[src/rtl/fru_pkg.sv]
// Shared definitions for the force/release override unit: command encodings,
// controller states and a small op-decoding helper.
package fru_pkg;

  typedef enum logic [1:0] {
    FRU_NOP     = 2'd0,
    FRU_FORCE   = 2'd1,
    FRU_RELEASE = 2'd2,
    FRU_REFORCE = 2'd3
  } fru_op_e;

  typedef enum logic [1:0] {
    ST_REL    = 2'd0,
    ST_FRC    = 2'd1,
    ST_SETTLE = 2'd2
  } fru_state_e;

  localparam int FRU_CNT_W = 16;

  // FORCE and REFORCE both (re)load the override value.
  function automatic logic fru_is_force(input logic [1:0] op);
    return (op == FRU_FORCE) || (op == FRU_REFORCE);
  endfunction

endpackage

[src/rtl/fru_sat_counter.sv]
// Saturating up-counter with asynchronous reset and synchronous clear.
module fru_sat_counter #(
  parameter int WIDTH = 16
) (
  input  logic             clk,
  input  logic             rst,
  input  logic             inc,
  input  logic             clr,
  output logic [WIDTH-1:0] cnt
);

  localparam logic [WIDTH-1:0] CNT_MAX = '1;
  localparam logic [WIDTH-1:0] CNT_ONE = {{(WIDTH-1){1'b0}}, 1'b1};

  logic [WIDTH-1:0] r_cnt;

  always_ff @(posedge clk or posedge rst) begin
    if (rst) begin
      r_cnt <= '0;
    end else if (clr) begin
      r_cnt <= '0;
    end else if (inc && (r_cnt != CNT_MAX)) begin
      r_cnt <= r_cnt + CNT_ONE;
    end
  end

  assign cnt = r_cnt;

endmodule

[src/rtl/force_release_unit.sv]
// Models a force/release override of a WIDTH-bit net with wire (IS_REG=0) or
// reg (IS_REG=1) release semantics. Define FRU_STATS_EN to add command counters.
module force_release_unit
  import fru_pkg::*;
#(
  parameter int WIDTH  = 8,
  parameter int IS_REG = 0
) (
  input  logic             clk,
  input  logic             rst,
  input  logic [WIDTH-1:0] drv_val,
  input  logic             drv_upd,
  input  logic             cmd_valid,
  output logic             cmd_ready,
  input  logic [1:0]       cmd_op,
  input  logic [WIDTH-1:0] cmd_val,
  output logic [WIDTH-1:0] eff_val,
  output logic             forced,
  output logic             rel_done
`ifdef FRU_STATS_EN
  ,
  output logic [FRU_CNT_W-1:0] force_cnt,
  output logic [FRU_CNT_W-1:0] release_cnt
`endif
);

  fru_state_e       r_state;
  fru_state_e       w_state_next;
  logic [WIDTH-1:0] r_eff;
  logic [WIDTH-1:0] w_eff_next;
  logic             r_ready_en;
  logic             w_accept;
  logic             w_force_cmd;
  logic             w_release_cmd;
  logic             w_drv_take;

  // Ready stays low through the first edge after reset so no command lands there.
  assign cmd_ready     = r_ready_en && (r_state != ST_SETTLE);
  assign w_accept      = cmd_valid && cmd_ready;
  assign w_force_cmd   = w_accept && fru_is_force(cmd_op);
  assign w_release_cmd = w_accept && (cmd_op == FRU_RELEASE);
  assign w_drv_take    = (IS_REG == 0) || drv_upd;

  always_ff @(posedge clk or posedge rst) begin
    if (rst) begin
      r_state <= ST_REL;
    end else begin
      r_state <= w_state_next;
    end
  end

  // While forced, r_eff itself is the latched override value.
  always_comb begin
    w_state_next = r_state;
    w_eff_next   = r_eff;
    case (r_state)
      ST_REL: begin
        if (w_force_cmd) begin
          w_state_next = ST_FRC;
          w_eff_next   = cmd_val;
        end else if (w_drv_take) begin
          w_eff_next = drv_val;
        end
      end
      ST_FRC: begin
        if (w_force_cmd) begin
          w_eff_next = cmd_val;
        end else if (w_release_cmd) begin
          w_state_next = ST_SETTLE;
        end
      end
      ST_SETTLE: begin
        w_state_next = ST_REL;
        if (w_drv_take) begin
          w_eff_next = drv_val;
        end
      end
      default: begin
        w_state_next = ST_REL;
      end
    endcase
  end

  always_ff @(posedge clk or posedge rst) begin
    if (rst) begin
      r_eff      <= '0;
      r_ready_en <= 1'b0;
    end else begin
      r_eff      <= w_eff_next;
      r_ready_en <= 1'b1;
    end
  end

  assign eff_val  = r_eff;
  assign forced   = (r_state == ST_FRC);
  assign rel_done = (r_state == ST_SETTLE);

`ifdef FRU_STATS_EN
  fru_sat_counter #(
    .WIDTH(FRU_CNT_W)
  ) u_force_cnt (
    .clk (clk),
    .rst (rst),
    .inc (w_force_cmd),
    .clr (1'b0),
    .cnt (force_cnt)
  );

  // A release completes on the single SETTLE cycle.
  fru_sat_counter #(
    .WIDTH(FRU_CNT_W)
  ) u_release_cnt (
    .clk (clk),
    .rst (rst),
    .inc (r_state == ST_SETTLE),
    .clr (1'b0),
    .cnt (release_cnt)
  );
`endif

endmodule
[config.mk]
export PLATFORM = ihp-sg13g2
export DESIGN_NAME = force_release_unit
export DESIGN_NICKNAME = d
export VERILOG_FILES = /design/src/rtl/fru_pkg.sv /design/src/rtl/fru_sat_counter.sv /design/src/rtl/force_release_unit.sv
export SDC_FILE = /design/constraint.sdc
export NUM_CORES = 1
export LEC_CHECK = 0
export BUFFER_PORTS_ARGS = -buffer_cell sg13g2_buf_2
export CAP_MARGIN = 20
export CORE_AREA = 24 24 87 90
export DETAILED_ROUTE_END_ITERATION = 16
export DIE_AREA = 0 0 111 114
export PLACE_DENSITY_LB_ADDON = 0.08
export SYNTH_ARGS = -nofsm -noshare
export SYNTH_HDL_FRONTEND = slang
export SYNTH_HIERARCHICAL = 1
export SYNTH_SLANG_ARGS = --single-unit
[constraint.sdc]
create_clock -name clk -period 1.1 [get_ports clk]
set_input_delay 0.22 -clock clk [delete_from_list [all_inputs] [get_ports clk]]
set_output_delay 0.22 -clock clk [all_outputs]
set_load 0.05 [all_outputs]
[ihp-sg13g2_excerpts/config.mk]
# Excerpt of ihp-sg13g2/config.mk
# The design's config.mk overrides what is set with ?=.
export DONT_USE_CELLS += \
sg13g2_lgcp_1 \
sg13g2_sighold \
sg13g2_slgcp_1 \
sg13g2_dfrbp_2
export IO_PLACER_V ?= Metal2
export IO_PLACER_H ?= Metal3
export CORE_MARGIN ?= 17.5
export PLACE_DENSITY ?= 0.65
export MIN_ROUTING_LAYER    ?= Metal2
export MAX_ROUTING_LAYER    ?= Metal5
[ihp-sg13g2_excerpts/tech.lef]
# Excerpt of ihp-sg13g2/lef/sg13g2_tech.lef
LAYER Metal1
  TYPE ROUTING ;
  DIRECTION HORIZONTAL ;
  PITCH 0.42 ;
  WIDTH 0.16 ;
END Metal1
LAYER Metal2
  TYPE ROUTING ;
  DIRECTION VERTICAL ;
  PITCH 0.48 ;
  WIDTH 0.20 ;
END Metal2
LAYER Metal3
  TYPE ROUTING ;
  DIRECTION HORIZONTAL ;
  PITCH 0.42 ;
  WIDTH 0.20 ;
END Metal3
LAYER Metal4
  TYPE ROUTING ;
  DIRECTION VERTICAL ;
  PITCH 0.48 ;
  WIDTH 0.20 ;
END Metal4
LAYER Metal5
  TYPE ROUTING ;
  DIRECTION HORIZONTAL ;
  PITCH 0.42 ;
  WIDTH 0.20 ;
END Metal5
# Excerpt of ihp-sg13g2/lef/sg13g2_stdcell.lef
SITE CoreSite
  CLASS CORE ;
  SIZE 0.48 BY 3.78 ;
END CoreSite
[ihp-sg13g2_excerpts/setRC.tcl]
# Excerpt of ihp-sg13g2/setRC.tcl
# Resistance in kohm and capacitance in pF, per um of wire. Final timing uses extracted values instead.
set_layer_rc -layer Metal2 -resistance 2.53519E-03 -capacitance 1.69121E-04
set_layer_rc -layer Metal3 -resistance 1.54329E-03 -capacitance 1.82832E-04
set_layer_rc -layer Metal4 -resistance 6.31424E-04 -capacitance 1.66454E-04
set_layer_rc -layer Metal5 -resistance 6.84051E-04 -capacitance 8.57431E-05
set_wire_rc -signal -resistance 2.07259E-03 -capacitance 1.73072E-04
set_wire_rc -clock -resistance 2.48603E-03 -capacitance 1.44812E-04
[ihp-sg13g2_excerpts/cells.lib]
/* Parts of the Liberty data used for synthesis and timing (excerpt, values as in the source). It
   holds, for a selection of cell families, the type with the most total area after synthesis (run
   1). It also covers part of the worst setup path after layout (run 1). Some of that path's arcs
   have their delay table, with only the index points near the path's slews and loads. The other
   tables are samples, cut to their first index points. Other cells, attributes and tables are
   omitted. */
/* ihp-sg13g2/lib/sg13g2_stdcell_typ_1p20V_25C.lib */
library (sg13g2_stdcell_typ_1p20V_25C) {
  delay_model : table_lookup;
  capacitive_load_unit (1,pf);
  leakage_power_unit : "1pW";
  time_unit : "1ns";
  voltage_unit : "1V";
  nom_temperature : 25;
  nom_voltage : 1.2;
  operating_conditions (sg13g2_stdcell_typ_1p20V_25C) {
    process : 1;
    temperature : 25;
    voltage : 1.2;
  }
  lu_table_template (TIMING_DELAY_7x7ds1) {
    variable_1 : input_net_transition;
    variable_2 : total_output_net_capacitance;
  }
  power_lut_template (passive_POWER_7x1ds1) {
    variable_1 : input_transition_time;
  }
  cell (sg13g2_and4_1) {
    area : 14.5152;
    cell_leakage_power : 151.909;
    pin (X) {
      direction : "output";
      function : "(A*B*C*D)";
    }
    pin (A) {
      direction : "input";
      capacitance : 0.00236977;
      rise_capacitance : 0.0023564;
      fall_capacitance : 0.00238314;
    }
    pin (B) {
      direction : "input";
      capacitance : 0.00249579;
      rise_capacitance : 0.00253026;
      fall_capacitance : 0.00246131;
    }
    pin (C) {
      direction : "input";
      capacitance : 0.00249119;
      rise_capacitance : 0.00253497;
      fall_capacitance : 0.00244741;
    }
    pin (D) {
      direction : "input";
      capacitance : 0.00249915;
      rise_capacitance : 0.00255237;
      fall_capacitance : 0.00244592;
    }
  }
  cell (sg13g2_buf_2) {
    area : 9.072;
    pin (X) {
      direction : "output";
      function : "A";
      timing () {
        related_pin : "A";
        timing_sense : positive_unate;
        timing_type : combinational;
        cell_rise (TIMING_DELAY_7x7ds1) {
          index_1 ("0.0186, 0.0966");
          index_2 ("0.0468, 0.078");
          values ( \
            "0.126202, 0.169967", \
            "0.164723, 0.20844" \
          );
        }
      }
    }
    pin (A) {
      direction : "input";
      capacitance : 0.00261926;
      rise_capacitance : 0.002663;
      fall_capacitance : 0.00257552;
    }
  }
  cell (sg13g2_buf_8) {
    area : 23.5872;
    cell_leakage_power : 692.69;
    pin (X) {
      direction : "output";
      function : "A";
    }
    pin (A) {
      direction : "input";
      capacitance : 0.00856578;
      rise_capacitance : 0.00870885;
      fall_capacitance : 0.00842272;
    }
  }
  cell (sg13g2_dfrbpq_1) {
    area : 48.9888;
    cell_leakage_power : 510.516;
    pin (Q) {
      direction : "output";
      function : "IQ";
      timing () {
        related_pin : "CLK";
        timing_sense : non_unate;
        timing_type : rising_edge;
        cell_rise (TIMING_DELAY_7x7ds1) {
          index_1 ("0.0186, 0.0966");
          index_2 ("0.0234, 0.039");
          values ( \
            "0.221556, 0.264872", \
            "0.259702, 0.303134" \
          );
        }
      }
    }
    pin (CLK) {
      direction : "input";
      capacitance : 0.00276968;
      rise_capacitance : 0.00296935;
      fall_capacitance : 0.00253673;
      internal_power () {
        rise_power (passive_POWER_7x1ds1) {
          index_1 ("0.0186, 0.0966");
          values ( \
            "0.0110468, 0.0106605" \
          );
        }
      }
    }
    pin (D) {
      direction : "input";
      capacitance : 0.00141962;
      rise_capacitance : 0.00140953;
      fall_capacitance : 0.00142972;
    }
    pin (RESET_B) {
      direction : "input";
      capacitance : 0.00508666;
      rise_capacitance : 0.00509659;
      fall_capacitance : 0.00507838;
    }
    ff (IQ,IQN) {
      clear : "RESET_B'";
      clocked_on : "CLK";
      next_state : "D";
    }
  }
  cell (sg13g2_inv_1) {
    area : 5.4432;
    pin (Y) {
      direction : "output";
      function : "!(A)";
      timing () {
        related_pin : "A";
        timing_sense : negative_unate;
        timing_type : combinational;
        cell_fall (TIMING_DELAY_7x7ds1) {
          index_1 ("0.0186, 0.0966, 0.174");
          index_2 ("0.001, 0.0234, 0.039");
          values ( \
            "0.0198838, 0.0721482, 0.106608", \
            "0.0396842, 0.11785, 0.155482", \
            "0.0504068, 0.151895, 0.196172" \
          );
        }
      }
    }
    pin (A) {
      direction : "input";
      capacitance : 0.00286745;
      rise_capacitance : 0.0029192;
      fall_capacitance : 0.00281571;
    }
  }
  cell (sg13g2_mux2_1) {
    area : 18.144;
    cell_leakage_power : 246.339;
    pin (X) {
      direction : "output";
      function : "(!S*A0)+(S*A1)";
    }
    pin (A0) {
      direction : "input";
      capacitance : 0.00278055;
      rise_capacitance : 0.00282301;
      fall_capacitance : 0.00273808;
    }
    pin (A1) {
      direction : "input";
      capacitance : 0.00288461;
      rise_capacitance : 0.0029269;
      fall_capacitance : 0.00284232;
    }
    pin (S) {
      direction : "input";
      capacitance : 0.00505031;
      rise_capacitance : 0.00509659;
      fall_capacitance : 0.00500403;
    }
  }
  cell (sg13g2_nor2_1) {
    area : 7.2576;
    pin (Y) {
      direction : "output";
      function : "!(A+B)";
      timing () {
        related_pin : "A";
        timing_sense : negative_unate;
        timing_type : combinational;
        cell_rise (TIMING_DELAY_7x7ds1) {
          index_1 ("0.0186, 0.0966");
          index_2 ("0.001, 0.0234");
          values ( \
            "0.0419479, 0.172917", \
            "0.0656106, 0.20404" \
          );
        }
      }
    }
    pin (A) {
      direction : "input";
      capacitance : 0.00304068;
      rise_capacitance : 0.00301218;
      fall_capacitance : 0.00306918;
    }
    pin (B) {
      direction : "input";
      capacitance : 0.00291906;
      rise_capacitance : 0.00299277;
      fall_capacitance : 0.00284534;
    }
  }
}
Use of the excerpt's cells after synthesis (run 1)

Instances and area:

| library cell    | count | total area (sq um) |
|---|---|---|
| dfrbpq_1        | 11    | 538.9 |
| mux2_1          | 16    | 290.3 |
| buf_8           | 2     | 47.2 |
| and4_1          | 1     | 14.5 |
| nor2_1          | 2     | 14.5 |
| inv_1           | 2     | 10.9 |
| other types (6) | 6     | 59.9 |
| all cells       | 40    | 976.1 |

Cell delays on the worst setup path of the routed design (run 1)

Extracted parasitics: loads include the wires, and delays are computed at the effective capacitance, not at the whole load.

Path kind: register to output
Launch clock arrival: 0.1639 ns

Arc by arc:

| library cell | pins     | transitions  | input wire delay (ns) | input slew (ns) | fanout | load capacitance (pF) | cell delay (ns) |
|---|---|---|---|---|---|---|---|
| dfrbpq_1     | CLK to Q | rise to rise | 0.0000                | 0.0640          | 5      | 0.0301                | 0.2619 |
| inv_1        | A to Y   | rise to fall | 0.0003                | 0.1276          | 2      | 0.0079                | 0.0710 |
| nor2_1       | A to Y   | fall to rise | 0.0001                | 0.0491          | 2      | 0.0085                | 0.0960 |
| buf_2        | A to X   | rise to rise | 0.0001                | 0.0923          | 1      | 0.0538                | 0.1718 |

Arrival: 0.7659 ns
Data required time: 0.8800 ns
Setup slack: 0.1141 ns

==> metrics.txt, run 1 <==
Tapcells=0; Final setup viols=0; hold endpoint=r_state[1]$_DFFE_PP0P_; top cells by instance count after synthesis=mux2_1, dfrbpq_1, buf_8, inv_1, nor2_1; HPWL after DPL=slightly below 2 mm; top_reg_cell synth=dfrbpq_1; CTS Hold Bufs=0; GRT overflow=0; TritonCTS clock tree=built; DRT Pass-1 Iters=4; WS Path Type=reg -> out; H-tree Lvls=1; worst-skew pair later-pin latency=roughly 170 ps; clk sinks=11; Seq/Total Area, Yosys=roughly 55%; area of the multi-input gates=~360 um^2; total power=between 1 and 1.5 mW; CP endpoint kind=output pin; Yosys warning count=3; Via Count=between 400 and 500; Worst EP arrival=~770 ps; Port Buffers=31; share of cells above drive strength 1=49.35%; most common cell in the synthesized netlist=mux2_1; clock skew=1.224 ps; max_cap viols=0; Metal3 routed WL=1.301 mm; GP Congestion=roughly 0.54; period utilization=89.63%; CP startpoint=r_state[0]$_DFFE_PP0P_; Avg Vias per Cell=5.208; Synth area leader=dfrbpq_1; Routed WL=approximately 2.3 mm; worst-path maximum fanout=5; fillcell total=between 200 and 300; total track usage=around 2.5%; Mapped Nets=just over 60; CORE AREA=between 0.003 and 0.004 mm^2; vias in the first global route=about 460; worst rel slew slack=93.71%; antenna diode count=0; layout overhead on the synthesized area=31.04%; Seq cells post-synth=11; Lkg Pwr=around 170 nW; initial antenna violation count=0; R2R Setup Slk=around 260 ps; largest net degree at the start of global routing=7; DR DRC count=0; Die ar.=0.01265 mm^2; Cell variety after synth=12; post-synthesis area per instance=about 24 um^2; clock-pin slew on the worst setup and hold paths=roughly 60 ps; crit path launch type=register; worst hold path type=in -> reg; RSZ-0062 raised after global routing=no; Cell Rows=16; clk buf depth=2; status=finished, final reports clean; Mapped Area=slightly below 0.001 mm^2; routed length on Metal2=970 um; final hold viol count=0; worst r2r src=r_state[1]$_DFFE_PP0P_; Synth area leaders=dfrbpq_1, mux2_1, buf_8, and4_1, nor2_1; Hold Path Origin=cmd_op[0]; CP required=between 800 and 900 ps; worst slew pin tran=157.7 ps; Die Y=about 110 um; cells on worst reg2reg path=4; Cells after Synth=40; Initial Util=between 20% and 30%; wire per inst=slightly below 30 um; Ports=33; Synth top area share=a little under three fifths; worst r2r dst=eff_val[7]$_DFFE_PP0P_; Worst Hold Depth=2; fmax=roughly 1000 MHz; pwr dens=slightly below 900 mW/mm^2; placed cell areas=roughly 0.0012 mm^2; DR iter-0 viols=28; Metal4 wire len=0 um; Final Cell Area=about 0.0013 mm^2; Resized Gates After CTS=0; final net count=100; max-slew violations=0; maximum VDD drop=1276 uV; CTS buffer count=3; DRT antenna net count=0; max-fanout violation count=0; Die Wd=roughly 110 um; post-route setup TNS=0 ps; Tmin final=~990 ps; Clock Tree Root=buf_2; post-CTS setup buffers=0; first-pass GRT wire length=between 3 and 4 mm; Sequential Area=538.9 um^2
==> report_power, final <==
part           switching [mW]  internal (mW)  total (mW)
combinational           0.184          0.139       0.323
clock                  0.0849         0.0573       0.142
sequential             0.0243          0.619       0.643
==> final cells by class <==
cell class | count | share of cell area [%]
inverters | 3 | 1.702
multi-input cells | 23 | 28.51
repair buffers | 35 | 24.54
clock buffers | 3 | 2.128
clock inverters | 1 | 0.4255
flip-flops and latches | 11 | 42.13
tie cells | 1 | 0.5674
==> critical path: stages, from the launching register on <==
cell and delay [ps]:
dfrbpq_1 260, inv_1 70, nor2_1 100, buf_2 170
==> logic make-up (layout without fill, tap and decap cells) <==
group | count (synthesis) | count (layout) | synth area share [%]
AO/OA/AOI/OAI | 1 | 1 | 1.301
buffers and inverters | 5 | 42 | 7.063
flip-flops | 11 | 11 | 55.20
multiplexers | 16 | 16 | 29.74
other | 1 | 1 | 0.7435
AND/OR/NAND/NOR | 6 | 6 | 5.948
==> metal layers <==
layer | track usage, % | vias to the layer above | part of all wire, %
Metal5 | 0 | - | 0
Metal4 | 0 | 0 | 0
Metal3 | 5.058 | 0 | 57
Metal2 | 4.975 | 182 | 43
Metal1 | - | 219 | -
==> metrics by stage <==
step | utilization [%] | cells | setup WS [ps] | hold slack [ps]
2_1_floorplan | - | 40 | 14.02 | 276.7
3_3_place_gp | 32.78 | 73 | 168.0 | 311.2
3_5_place_dp | 32.78 | 73 | 178.7 | 309.1
4_1_cts | 33.64 | 77 | 107.4 | 166.9
5_1_grt | 33.64 | 77 | 64.67 | 163.6
6_report | 33.64 | 77 | 114.1 | 174.0
==> how the worst max path moves through the flow <==
| stage | endpoint | slack (ps) | depth (start not counted) |
|---|---|---|---|
| final | forced | 110 | 3 |
| after global routing | forced | 60 | 3 |
| after CTS | forced | 110 | 3 |
| after detailed placement | eff_val[6]$_DFFE_PP0P_ | 180 | 4 |
| after global placement | eff_val[5]$_DFFE_PP0P_ | 170 | 4 |
| after floorplan | cmd_ready | 10 | 3 |
==> registers in the layout, indices dropped and copies added (netlist names) <==
signal	flops
eff_val	8
r_state	2
r_ready_en	1
==> layout by cell type, fill, tap and decap left out <==
master	netlist	layout
buf_2	0	36
mux2_1	16	16
dfrbpq_1	11	11
inv_1	2	3
nor2_1	2	2
buf_1	0	2
a21o_1	1	1
nor4_1	1	1
nor2b_2	0	1
inv_4	1	1
and4_1	1	1
nand3_1	1	1
tiehi	1	1
Power figures use the tool's default switching activity.
==> run 2: changes to the inputs <==
- CORE_AREA: 24 24 87 90 -> 18 18 81 84
- DIE_AREA: 0 0 111 114 -> 0 0 99 102
==> metrics.txt, run 2 (same netlist as run 1, synthesis figures left out) <==
status=finished, final reports clean; Final Cell Area=about 0.0013 mm^2; DRT antenna net count=0; switching share of power=around a quarter; final hold viol count=0; Clock Tree Root=buf_2; Avg Vias per Cell=a little under 5; worst slew pin tran=~160 ps; Fin Hold WS=176.9 ps; HPWL after DPL=roughly 1.8 mm; Port Buffers=31; WS Path Type=reg -> out; Die Wd=around 99 um; Resized Gates After CTS=0; worst r2r src=r_state[1]$_DFFE_PP0P_; Tmin final=a little over 900 ps; RSZ-0062 raised after global routing=no; fillcell total=roughly 290; cells on worst reg2reg path=4; most frequent cells in the layout=buf_2, mux2_1, dfrbpq_1, inv_1, nor2_1; Sequential Area=538.9 um^2; sw power=just under 0.3 mW; total track usage=between 2 and 3%; placed cell areas=roughly 0.0012 mm^2; worst-skew pair later-pin latency=170 ps; Pint=0.8154 mW; Lkg Pwr=173.1 nW; commonest non-fill, non-tap cell in the layout=buf_2; Ports=33; layout overhead on the synthesized area=31.23%; clock share of power=between 10% and 20%; worst hold path type=in -> reg; CP endpoint kind=output pin; wire per inst=about 27 um; Via Count=between 300 and 400; period utilization=~85%; Final setup viols=0; antenna diode count=0; Initial Util=between 20% and 30%; Hold Path Origin=cmd_op[0]; area of the multi-input gates=around 360 um^2; TritonCTS clock tree=built; DR DRC count=0; GP Congestion=roughly 0.51; DR iter-0 viols=6; final net count=100; initial antenna violation count=0; vias in the first global route=between 400 and 500; post-CTS setup buffers=0; DRT Pass-1 Iters=2; largest net degree at the start of global routing=8; worst r2r dst=eff_val[5]$_DFFE_PP0P_; CORE AREA=roughly 0.004 mm^2; crit path launch type=register; Tapcells=0; Seq pwr share=slightly below 60%; max_cap viols=0; max-fanout violation count=0; worst rel slew slack=between 90% and 100%; share of cells above drive strength 1=50.65%; Worst EP arrival=710 ps; Worst Hold Depth=2; H-tree Lvls=1; Die Y=just over 100 um; first-pass GRT wire length=just over 3 mm; Die ar.=0.01010 mm^2; clk sinks=11; maximum VDD drop=around 2800 uV; CTS Hold Bufs=0; Cell Rows=17; post-route setup TNS=0 ps; CP required=880 ps; clock skew=roughly 2.2 ps; clock-pin slew on the worst setup and hold paths=about 70 ps; clk buf depth=2; pwr dens=between 800 and 900 mW/mm^2; Comb power frac=~29%; Routed WL=just over 2 mm; CTS buffer count=3; max-slew violations=0; hold endpoint=r_state[1]$_DFFE_PP0P_; GRT overflow=0; max reg flops=8; worst-path maximum fanout=4; fmax=1072 MHz; R2R Setup Slk=~280 ps
==> run 2: cell count changes in the layout (fill, tap and decap cells not counted) <==
cell and change:
buf_1 -1, buf_2 +1
==> run 2: metal layers <==
metal   global-route usage, %  up-vias  wire, um
Metal2                  6.864      155      1047
Metal3                  5.017        0      1019
Metal4                      0        0         0
Metal1                      -      220         -
Metal5                      0        -         0
==> run 2: area by class of cell <==
type / instances / area share [%]
Sequential cell: 11 / 42.07
Multi-Input combinational cell: 23 / 28.47
Clock inverter: 1 / 0.4249
Tie cell: 1 / 0.5666
Clock buffer: 3 / 2.125
Inverter: 3 / 1.700
Timing Repair Buffer: 35 / 24.65
==> run 2: worst max-delay path by stage <==
| stage | end | from | depth (start not counted) |
|---|---|---|---|
| 2_1_floorplan | cmd_ready | r_state[0]$_DFFE_PP0P_ | 3 |
| 3_3_place_gp | eff_val[0]$_DFFE_PP0P_ | cmd_op[0] | 4 |
| 3_5_place_dp | eff_val[5]$_DFFE_PP0P_ | cmd_op[0] | 4 |
| 4_1_cts | forced | r_state[0]$_DFFE_PP0P_ | 3 |
| 5_1_grt | forced | r_state[0]$_DFFE_PP0P_ | 3 |
| 6_report | forced | r_state[0]$_DFFE_PP0P_ | 3 |
==> run 2: power by group through the flow <==
stage                     combinational, mW  sequential (mW)  clock (mW)
after detailed placement              0.327            0.653           0
final                                 0.322            0.642       0.144
after floorplan                       0.141            0.749           0
after global routing                  0.343            0.648       0.166
after global placement                0.327            0.653           0
after CTS                             0.329            0.643       0.152
==> run 2: critical path, cell delays in order, from the launching register on <==
cell,delay (ps)
dfrbpq_1,230
inv_1,60
nor2_1,90
buf_2,170
==> run 2: metrics by stage <==
| stage | utilization, % | cells | power [mW] | setup WS, ps |
|---|---|---|---|---|
| floorplan | - | 40 | 0.8899 | 14.02 |
| global placement | 31.13 | 73 | 0.9807 | 207.3 |
| detailed placement | 31.13 | 73 | 0.9800 | 207.8 |
| CTS | 31.95 | 77 | 1.124 | 143.0 |
| global route | 31.95 | 77 | 1.157 | 89.08 |
| finish | 31.95 | 77 | 1.108 | 166.9 |
==> run 3: changes to the inputs <==
- ABC_AREA: unset -> 1
- clock period: 1.1 -> 0.9 ns (I/O delays scaled with it)
==> metrics.txt, run 3 <==
largest net degree at the start of global routing=9; Port Buffers=31; clk buf depth=2; fin worst setup slack=11.51 ps; Cell Rows=17; first-pass GRT wire length=about 4.3 mm; TritonCTS clock tree=built; CTS buffer count=3; Clock Tree Root=buf_2; HPWL after DPL=2.128 mm; global route hottest layer=Metal2; clk sinks=11; total track usage=between 3 and 4%; Metal3 GRT Util=between 6 and 7%; CP endpoint kind=register; worst hold path type=in -> reg; crit path launch type=register; Comb power frac=44.1%; period utilization=between 90% and 100%; vias in the first global route=643; Crit-path slowest cell=dfrbpq_2; Die Y=approximately 100 um; Cell variety after synth=14; sw power=0.7792 mW; worst slew pin tran=177.4 ps; Seq pwr share=47.4%; clock share of power=8.5%; Worst EP arrival=950 ps; Lkg Pwr=between 150 and 200 nW; Die Wd=99 um; DR DRC count=0; worst-skew pair later-pin latency=about 160 ps; GP Congestion=0.4896; Final setup viols=0; H-tree Lvls=1; final net count=between 100 and 150; layout overhead on the synthesized area=41.56%; Metal4 usage=0%; max-fanout violation count=0; Seq cells post-synth=11; Tmin final=between 800 and 900 ps; max-slew violations=0; Synth top area share=between 40% and 50%; top cells by instance count after synthesis=nand2_1, nand3_1, inv_1; RSZ-0062 raised after global routing=yes; Synth area leaders=dfrbpq_1, nand3_1, nand2_1, nand2b_1, inv_1; Mapped Nets=between 100 and 150; Yosys warning count=3; clock skew=between 1.5 and 2 ps; worst-path maximum fanout=6; top_reg_cell synth=dfrbpq_1; Synth area leader=dfrbpq_1; Mapped Area=0.001096 mm^2; GRT Metal2 Usage=10.01%; Ports=33; status=finished, final reports clean; max_cap viols=0; DR iter-0 viols=17; placed cell areas=around 0.0015 mm^2; Fin Hold WS=a little under 200 ps; wire per inst=between 20 and 25 um; Tapcells=0; initial antenna violation count=0; Core Util, Final=38.69%; Initial Util=27.33%; Seq/Total Area, Yosys=49.17%; worst rel slew slack=between 90 and 100%; clock-pin slew on the worst setup and hold paths=70 ps; Layout Cells excl Fill=~130; total power=between 2 and 2.5 mW; post-synthesis area per instance=between 10 and 15 um^2; Die ar.=between 0.01 and 0.015 mm^2; fmax=about 1100 MHz; Cells after DPL=around 120; pwr dens=1344 mW/mm^2; Bufs and invs on worst path=2; maximum VDD drop=approximately 11000 uV; antenna diode count=0; GRT overflow=0; WS Path Type=reg -> reg; Crit path max-delay family=simple AND/OR/NAND/NOR gates; crit-path cells=inv_4 -> a21oi_2 -> nand4_1 -> nand2_2 -> buf_8 -> nand3_1 -> nand2_1; commonest non-fill, non-tap cell in the layout=buf_2; DRT antenna net count=0; most frequent cells in the layout=buf_2, nand2_1, nand3_1, inv_1, dfrbpq_1; Routed WL=2.637 mm; most common cell in the synthesized netlist=nand2_1; Avg Vias per Cell=about 4.7; share of cells above drive strength 1=around two fifths; post-route setup TNS=0 ps; CP required=~960 ps; DRT Pass-1 Iters=4; Final Cell Area=roughly 0.0016 mm^2; Cells after Synth=80; max reg flops=8; Via Count=slightly below 600; CP peak stage delay=~210 ps; Place WS=-17.26 ps; CTS Hold Bufs=0; CORE AREA=between 0.004 and 0.005 mm^2; final hold viol count=0; switching share of power=between 30% and 40%; Pint=between 1 and 1.5 mW
==> run 3: worst reg2reg max path, stage delays in order (launching register included) <==
cell      delay [ps]
dfrbpq_2         210
inv_4             30
a21oi_2           70
nand4_1          160
nand2_2          100
buf_8            100
nand3_1           80
nand2_1           40
==> run 3: power by group through the flow <==
stage | sequential, mW | clock, mW | combinational [mW]
2_1_floorplan | 1.29 | 0 | 0.299
3_3_place_gp | 1.00 | 0 | 0.921
3_5_place_dp | 1.00 | 0 | 0.927
4_1_cts | 0.990 | 0.188 | 0.931
5_1_grt | 1.01 | 0.210 | 1.00
6_report | 0.988 | 0.177 | 0.919
==> run 3: final cells by class <==
type	instances	area (um^2)
fill	284	2459
sequential	11	542.5
multi-input combinational	50	433.6
timing repair buffer	43	424.6
inverter	17	110.7
clock buffer	3	27.22
tie	1	7.258
clock inverter	1	5.443
==> run 3: layer usage <==
layer | wire length (um) | part of all wire (%)
Metal5 | 0 | 0
Metal2 | 1447 | 55
Metal4 | 21 | 0.80
Metal3 | 1168 | 44
==> run 3: final timing paths <==
kind	startpoint	endpoint	slack [ps]	depth (start not counted)
max	r_state[0]$_DFFE_PP0P_	eff_val[3]$_DFFE_PP0P_	10	7
max reg2reg	r_state[0]$_DFFE_PP0P_	eff_val[3]$_DFFE_PP0P_	10	7
max in group asynchronous	rst	r_ready_en$_DFF_PP0_	360	3
min in group asynchronous	rst	eff_val[4]$_DFFE_PP0P_	350	2
min reg2reg	eff_val[6]$_DFFE_PP0P_	eff_val[6]$_DFFE_PP0P_	300	2
min	cmd_op[1]	r_state[1]$_DFFE_PP0P_	200	3
==> run 3: cell families (layout without fill, tap and decap cells) <==
kind of cell / count (synthesis) / in the layout / synth area share [%]
DFF: 11 / 11 / 49.17
other: 1 / 1 / 0.6623
and+or+nand+nor: 48 / 48 / 37.09
buffers and inverters: 18 / 64 / 10.93
AOI/OAI and AO/OA: 2 / 2 / 2.152
==> run 3: timing repair <==
action	CTS	global route
setup endpoints to repair	9	10
gates resized for setup	3	3
pin swaps	1	4
setup buffers	1	2
endpoints found under the hold margin	0	0
